## config.mk

```make
export PLATFORM = ihp-sg13g2
export DESIGN_NAME = fault_frame_encoder_flat
export DESIGN_NICKNAME = d
export VERILOG_FILES = /design/src/rtl/fault_frame_encoder_if.sv /design/src/rtl/fault_frame_encoder.sv /design/src/flat_wrapper.sv
export SDC_FILE = /design/constraint.sdc
export NUM_CORES = 1
export LEC_CHECK = 0
export BUFFER_PORTS_ARGS = -buffer_cell sg13g2_buf_2
export CORE_MARGIN = 20
export CORE_UTILIZATION = 45
export CTS_CLUSTER_SIZE = 4
export DETAILED_ROUTE_END_ITERATION = 6
export PLACE_DENSITY = 0.68
export RECOVER_POWER = 100
export SYNTH_ARGS = -nofsm -noshare
export SYNTH_HDL_FRONTEND = slang
export SYNTH_SLANG_ARGS = --single-unit
```

## constraint.sdc

```tcl
create_clock -name clk -period 3.3 [get_ports clk]
set_clock_uncertainty 0.15 [all_clocks]
set_input_delay 0.165 -clock clk [delete_from_list [all_inputs] [get_ports clk]]
set_output_delay 0.165 -clock clk [all_outputs]
set_load 0.05 [all_outputs]
```

## src/rtl/fault_frame_encoder_if.sv

```systemverilog
// fault_frame_encoder_if
//   Bundles the payload handshake, the fault-injection controls and the
//   encoded frame / self-test counters of fault_frame_encoder.
//   master : payload source / frame consumer (drives in_* and inj_*)
//   slave  : the encoder (drives in_ready, r0, check, out_valid, counters)
//   Signals:
//     in_valid, in_ready, in_data[7:0]      payload handshake
//     inj_en, inj_sel[2:0], inj_double      fault-injection request
//     r0[7:0], check[1:0], out_valid        transmitted frame
//     frame_cnt[7:0], fault_cnt[7:0]        self-test counters
interface fault_frame_encoder_if;
  logic       in_valid;
  logic       in_ready;
  logic [7:0] in_data;
  logic       inj_en;
  logic [2:0] inj_sel;
  logic       inj_double;
  logic [7:0] r0;
  logic [1:0] check;
  logic       out_valid;
  logic [7:0] frame_cnt;
  logic [7:0] fault_cnt;

  modport master (
    output in_valid, in_data, inj_en, inj_sel, inj_double,
    input  in_ready, r0, check, out_valid, frame_cnt, fault_cnt
  );

  modport slave (
    input  in_valid, in_data, inj_en, inj_sel, inj_double,
    output in_ready, r0, check, out_valid, frame_cnt, fault_cnt
  );
endinterface

```

## src/rtl/fault_frame_encoder.sv

```systemverilog
// fault_frame_encoder
//   Transmit-side frame generator for the fault-protection checkers. Accepts
//   an 8-bit payload, computes a 2-bit check field from the clean payload,
//   optionally flips one or two data bits, and holds the resulting r0/check
//   frame for HOLD_CYCLES cycles followed by GAP_CYCLES idle cycles.
//   Ports:
//     clk    : system clock, rising edge
//     reset  : asynchronous active-low reset
//     bus    : fault_frame_encoder_if.slave (handshake, injection, frame,
//              frame/fault counters)
module fault_frame_encoder #(
  parameter int HOLD_CYCLES = 4,  // 1..255
  parameter int GAP_CYCLES  = 2   // 0..255
) (
  input  logic                  clk,
  input  logic                  reset,
  fault_frame_encoder_if.slave  bus
);

  typedef enum logic [1:0] {
    IDLE   = 2'd0,
    ENCODE = 2'd1,
    DRIVE  = 2'd2,
    GAP    = 2'd3
  } state_t;

  // Counters are preloaded with N-1 and the phase ends on the edge seen at 0,
  // so each phase lasts exactly N cycles. GAP_LOAD is unused when GAP_CYCLES=0.
  localparam logic [7:0] HOLD_LOAD = 8'(HOLD_CYCLES - 1);
  localparam logic [7:0] GAP_LOAD  = 8'(GAP_CYCLES - 1);

  state_t     state_reg, state_next;
  logic       in_ready_reg, in_ready_next;
  logic       out_valid_reg, out_valid_next;
  logic [7:0] r0_reg, r0_next;
  logic [1:0] check_reg, check_next;
  logic [7:0] frame_cnt_reg, frame_cnt_next;
  logic [7:0] fault_cnt_reg, fault_cnt_next;
  logic [7:0] phase_cnt_reg, phase_cnt_next;

  // Captured payload and injection request (held from accept to ENCODE).
  logic [7:0] data_reg, data_next;
  logic       inj_en_reg, inj_en_next;
  logic [2:0] inj_sel_reg, inj_sel_next;
  logic       inj_double_reg, inj_double_next;

  // Flip mask: bit inj_sel, plus its neighbour (wrapping 7 -> 0) when double.
  logic [2:0] inj_sel_plus1;
  logic [7:0] inj_mask;

  assign inj_sel_plus1 = inj_sel_reg + 3'd1;

  generate
    for (genvar gi = 0; gi < 8; gi++) begin : g_mask
      assign inj_mask[gi] = inj_en_reg &
                            ((inj_sel_reg == 3'(gi)) |
                             (inj_double_reg & (inj_sel_plus1 == 3'(gi))));
    end
  endgenerate

  always_ff @(posedge clk or negedge reset) begin
    if (!reset) begin
      state_reg      <= IDLE;
      in_ready_reg   <= 1'b0;
      out_valid_reg  <= 1'b0;
      r0_reg         <= 8'd0;
      check_reg      <= 2'd0;
      frame_cnt_reg  <= 8'd0;
      fault_cnt_reg  <= 8'd0;
      phase_cnt_reg  <= 8'd0;
      data_reg       <= 8'd0;
      inj_en_reg     <= 1'b0;
      inj_sel_reg    <= 3'd0;
      inj_double_reg <= 1'b0;
    end else begin
      state_reg      <= state_next;
      in_ready_reg   <= in_ready_next;
      out_valid_reg  <= out_valid_next;
      r0_reg         <= r0_next;
      check_reg      <= check_next;
      frame_cnt_reg  <= frame_cnt_next;
      fault_cnt_reg  <= fault_cnt_next;
      phase_cnt_reg  <= phase_cnt_next;
      data_reg       <= data_next;
      inj_en_reg     <= inj_en_next;
      inj_sel_reg    <= inj_sel_next;
      inj_double_reg <= inj_double_next;
    end
  end

  always_comb begin
    state_next      = state_reg;
    in_ready_next   = in_ready_reg;
    out_valid_next  = out_valid_reg;
    r0_next         = r0_reg;
    check_next      = check_reg;
    frame_cnt_next  = frame_cnt_reg;
    fault_cnt_next  = fault_cnt_reg;
    phase_cnt_next  = phase_cnt_reg;
    data_next       = data_reg;
    inj_en_next     = inj_en_reg;
    inj_sel_next    = inj_sel_reg;
    inj_double_next = inj_double_reg;

    case (state_reg)
      IDLE: begin
        // in_ready rises on the first edge spent in IDLE (e.g. after reset).
        in_ready_next = 1'b1;
        if (bus.in_valid && in_ready_reg) begin
          data_next       = bus.in_data;
          inj_en_next     = bus.inj_en;
          inj_sel_next    = bus.inj_sel;
          inj_double_next = bus.inj_double;
          in_ready_next   = 1'b0;
          state_next      = ENCODE;
        end
      end

      ENCODE: begin
        // check is derived from the clean payload, never from r0.
        r0_next        = data_reg ^ inj_mask;
        check_next     = {^data_reg[3:0], ^data_reg};
        out_valid_next = 1'b1;
        frame_cnt_next = frame_cnt_reg + 8'd1;
        if (inj_en_reg && (fault_cnt_reg != 8'hFF)) begin
          fault_cnt_next = fault_cnt_reg + 8'd1;
        end
        phase_cnt_next = HOLD_LOAD;
        state_next     = DRIVE;
      end

      DRIVE: begin
        if (phase_cnt_reg == 8'd0) begin
          out_valid_next = 1'b0;
          if (GAP_CYCLES > 0) begin
            phase_cnt_next = GAP_LOAD;
            state_next     = GAP;
          end else begin
            in_ready_next = 1'b1;
            state_next    = IDLE;
          end
        end else begin
          phase_cnt_next = phase_cnt_reg - 8'd1;
        end
      end

      GAP: begin
        if (phase_cnt_reg == 8'd0) begin
          in_ready_next = 1'b1;
          state_next    = IDLE;
        end else begin
          phase_cnt_next = phase_cnt_reg - 8'd1;
        end
      end

      default: begin
        state_next     = IDLE;
        out_valid_next = 1'b0;
        in_ready_next  = 1'b0;
      end
    endcase
  end

  assign bus.in_ready  = in_ready_reg;
  assign bus.out_valid = out_valid_reg;
  assign bus.r0        = r0_reg;
  assign bus.check     = check_reg;
  assign bus.frame_cnt = frame_cnt_reg;
  assign bus.fault_cnt = fault_cnt_reg;

endmodule
```

## src/flat_wrapper.sv

```systemverilog
// flat-port wrapper written by rule: the top's interface ports become plain ports
module fault_frame_encoder_flat 
#(
  parameter int HOLD_CYCLES = 4,           
  parameter int GAP_CYCLES  = 2            
)
  (clk, reset, bus_in_valid, bus_in_data, bus_inj_en, bus_inj_sel, bus_inj_double, bus_in_ready, bus_r0, bus_check, bus_out_valid, bus_frame_cnt, bus_fault_cnt);
  fault_frame_encoder_if bus_i ();
  input  logic clk;
  input  logic reset;
  input wire logic [$bits(bus_i.in_valid)-1:0] bus_in_valid;
  input wire logic [$bits(bus_i.in_data)-1:0] bus_in_data;
  input wire logic [$bits(bus_i.inj_en)-1:0] bus_inj_en;
  input wire logic [$bits(bus_i.inj_sel)-1:0] bus_inj_sel;
  input wire logic [$bits(bus_i.inj_double)-1:0] bus_inj_double;
  output wire logic [$bits(bus_i.in_ready)-1:0] bus_in_ready;
  output wire logic [$bits(bus_i.r0)-1:0] bus_r0;
  output wire logic [$bits(bus_i.check)-1:0] bus_check;
  output wire logic [$bits(bus_i.out_valid)-1:0] bus_out_valid;
  output wire logic [$bits(bus_i.frame_cnt)-1:0] bus_frame_cnt;
  output wire logic [$bits(bus_i.fault_cnt)-1:0] bus_fault_cnt;
  assign bus_i.in_valid = bus_in_valid;
  assign bus_i.in_data = bus_in_data;
  assign bus_i.inj_en = bus_inj_en;
  assign bus_i.inj_sel = bus_inj_sel;
  assign bus_i.inj_double = bus_inj_double;
  assign bus_in_ready = bus_i.in_ready;
  assign bus_r0 = bus_i.r0;
  assign bus_check = bus_i.check;
  assign bus_out_valid = bus_i.out_valid;
  assign bus_frame_cnt = bus_i.frame_cnt;
  assign bus_fault_cnt = bus_i.fault_cnt;
  fault_frame_encoder #(.HOLD_CYCLES(HOLD_CYCLES), .GAP_CYCLES(GAP_CYCLES)) u_core (.clk(clk), .reset(reset), .bus(bus_i));
endmodule
```

==> flow_summary_export.csv <==
group,metric,value,unit
worst_setup_path,cp_cell_sequence,"buf_1 -> nor2b_1 -> and3_1 -> and4_1 -> nand3_1 -> xnor2_1",
power,swShare,0.306,
routing,drt_wl_total,6870,um
cells_and_area,final_nets,318,
power,pwr-share-comb,0.310,
worst_setup_path,cp.required,3.27,ns
die,core,9210,um^2
worst_setup_path,end_kind,"register",
cells_and_area,drive_gt1_frac,0.0754,
sta,fin_setup_tns,0,ns
cells_and_area,num_antenna_cells,0,
power,finalPower,2.14,mW
clock_network,clkSinkCount,51,
worst_hold_path,hold_path_class,"in2reg",
worst_setup_path,crit_path_start_kind,"register",
sta,fmax,626,MHz
place,portBuffers,43,
synthesis,syn_inst,226,
clock_network,cts.repair_timing.setup_buffer_count,0,
global_route,grt_max_degree,9,
outcome,status,"finished clean",
synthesis,ys_seq_area_frac,0.578,
power,p_leak,282,nW
sta,final_max_slew_viol_count,0,
cells_and_area,fillers,517,
sta,worstMarginPinSlew,0.333,ns
global_route,grt_pass1_wl,11300,um
die,num_tap_cells,0,
cells_and_area,final_cell_mix,"51 x dfrbpq_1, 44 x buf_1, 26 x nand2_1",
global_route,grt.overflow.total,0,
clock_network,cts_buffers,9,
global_route,grt_pass1_vias,1835,
die,rows,25,
worst_setup_path,critPathArrivalTime,1.57,ns
clock_network,cts_root_buffer,"buf_4",
place,dp_hpwl,5240,um
routing,antenna_left,0,
synthesis,synth_area,4320,um^2
cells_and_area,seqCellArea,2500,um^2
sta,slew_headroom,0.867,
synthesis,yosys_register_bits,51,
power,switchingPower,655,uW
worst_setup_path,path_max_fanout,8,
worst_setup_path,crit_slowest_cell,"nor2b_1",
routing,vias_per_cell,5.73,
clock_network,h-tree-depth,3,
die,start_util,0.470,
routing,vias,1747,
power,p_int,1.49,mW
worst_setup_path,crit_family,"simple AND/OR/NAND/NOR gates",
die,io_pins,44,
clock_network,path_clk_slew,0.05,ns
cells_and_area,final_common_cell,"dfrbpq_1",
clock_network,clkLatencyLatePin,0.23,ns
synthesis,synthesis.nets,242,
worst_setup_path,crit_type,"reg2reg",
place,place.gp.congestion,0.492,
clock_network,holdBufCountCts,14,
cells_and_area,multi_input_area,1700,um^2
clock_network,cts_tree,"done",
flow_run,drv_cap,0,
power,ir_drop,4.91,mV
sta,drv_fanout,0,
routing,dr_wl_metal4,39,um
worst_setup_path,crit_buf_inv,1,
synthesis,syn_area_per_cell,19.1,um^2
routing,wl_metal2,3980,um
sta,finalHoldWorstSlack,0.106,ns
power,seqPwrFrac,0.581,
global_route,grt_usage,0.0528,
sta,setup_violations,0,
routing,wl_per_cell,22.5,um
sta,hold_violations,0,
clock_network,ctsLongestPathBuffers,2,
global_route,antenna_found_initial,0,
routing,drc,0,
sta,rsz0062_at_grt,"no",
power,p_per_area,422,nW/um^2
routing,wl_metal3,2850,um
synthesis,ys_types,29,
cells_and_area,syn_to_final_growth,17.4,%
die,die_y,138,um
synthesis,synth_ff_type,"dfrbpq_1",
sta,fin_crit_sh,0.484,
routing,dr.pass1.iters,4,
sta,timing.final.crit_period,1.60,ns
clock_network,cts.repair.resized,0,
power,p_clk_frac,0.109,
routing,drt-initial-drc-count,97,
die,die_area,19000,um^2
synthesis,yosys_warnings,1,
die,die_w,138,um
worst_setup_path,slowest_delay,0.29,ns
[final cells by class]
class	count	area share
flip-flops and latches	51	0.492
multi-input cells	159	0.334
repair buffers	72	0.133
clock buffers	9	0.0257
inverters	9	0.00965
clock inverters	5	0.00536
[synthesized netlist by cell type (2+ instances only)]
library cell	number	area [um^2]
a21o_1	2	25.4
a21oi_1	13	118
and2_1	4	36.3
and3_1	4	50.8
buf_1	3	21.8
buf_2	3	27.2
dfrbpq_1	51	2500
inv_1	9	49.0
mux2_1	15	272
nand2_1	26	189
nand2b_1	7	63.5
nand3_1	10	90.7
nand4_1	2	21.8
nor2_1	6	43.5
nor2b_1	6	54.4
nor3_1	9	81.6
nor4_1	2	21.8
o21ai_1	21	191
xnor2_1	17	247
xor2_1	7	102
[layer usage]
layer	up-vias	part of all wire	track usage
Metal1	957	-	-
Metal2	776	0.58	0.146
Metal3	14	0.41	0.0748
Metal4	0	0.0057	0
Metal5	-	0	0
[tightest hold or removal path, stage by stage]
cell and delay, ns:
buf_2 0.05, and3_1 0.14, nand2_1 0.06, o21ai_1 0.04
[power groups by stage]
stage                     Sequential (mW)  Clock (mW)  Combinational (mW)
after detailed placement             1.26           0               0.682
after global routing                 1.27       0.263               0.728
after floorplan                      1.39           0               0.367
after global placement               1.26           0               0.674
after CTS                            1.25       0.244               0.695
final                                1.24       0.234               0.663
[cells by family (layout without fill, tap and decap cells)]
family / count (synthesis) / after routing / synth area share
AOI/OAI and AO/OA: 37 / 37 / 0.0797
xor gates and xnor gates: 24 / 24 / 0.0806
buffers and inverters: 16 / 95 / 0.0281
DFF: 51 / 51 / 0.578
muxes: 15 / 15 / 0.0629
and+or+nand+nor: 83 / 83 / 0.171
[stage by stage]
step                 util  cell area (um^2)  setup WS, ns  instances
floorplan               -              4320          2.01        226
finish              0.551              5080          1.70        305
detailed placement  0.516              4750          1.86        277
CTS                 0.558              5140          1.85        305
global placement    0.516              4750          1.90        277
global route        0.551              5080          1.56        305
[worst paths after layout]
path                                                startpoint  slack (ns)  depth (start not counted)                                  end
max                            u_core.state_reg[1]$_DFFE_PN0P_        1.70                          6  u_core.bus.frame_cnt[7]$_DFFE_PN0P_
min                                               bus_in_valid        0.11                          4    u_core.inj_sel_reg[1]$_DFFE_PN0P_
max reg2reg                    u_core.state_reg[1]$_DFFE_PN0P_        1.70                          6  u_core.bus.frame_cnt[7]$_DFFE_PN0P_
min reg2reg                u_core.bus.frame_cnt[7]$_DFFE_PN0P_        0.13                          1  u_core.bus.frame_cnt[7]$_DFFE_PN0P_
max in group asynchronous                                reset        1.84                          5       u_core.data_reg[4]$_DFFE_PN0P_
min in group asynchronous                                reset        0.41                          2  u_core.bus.frame_cnt[7]$_DFFE_PN0P_
Power figures use the tool's default switching activity.
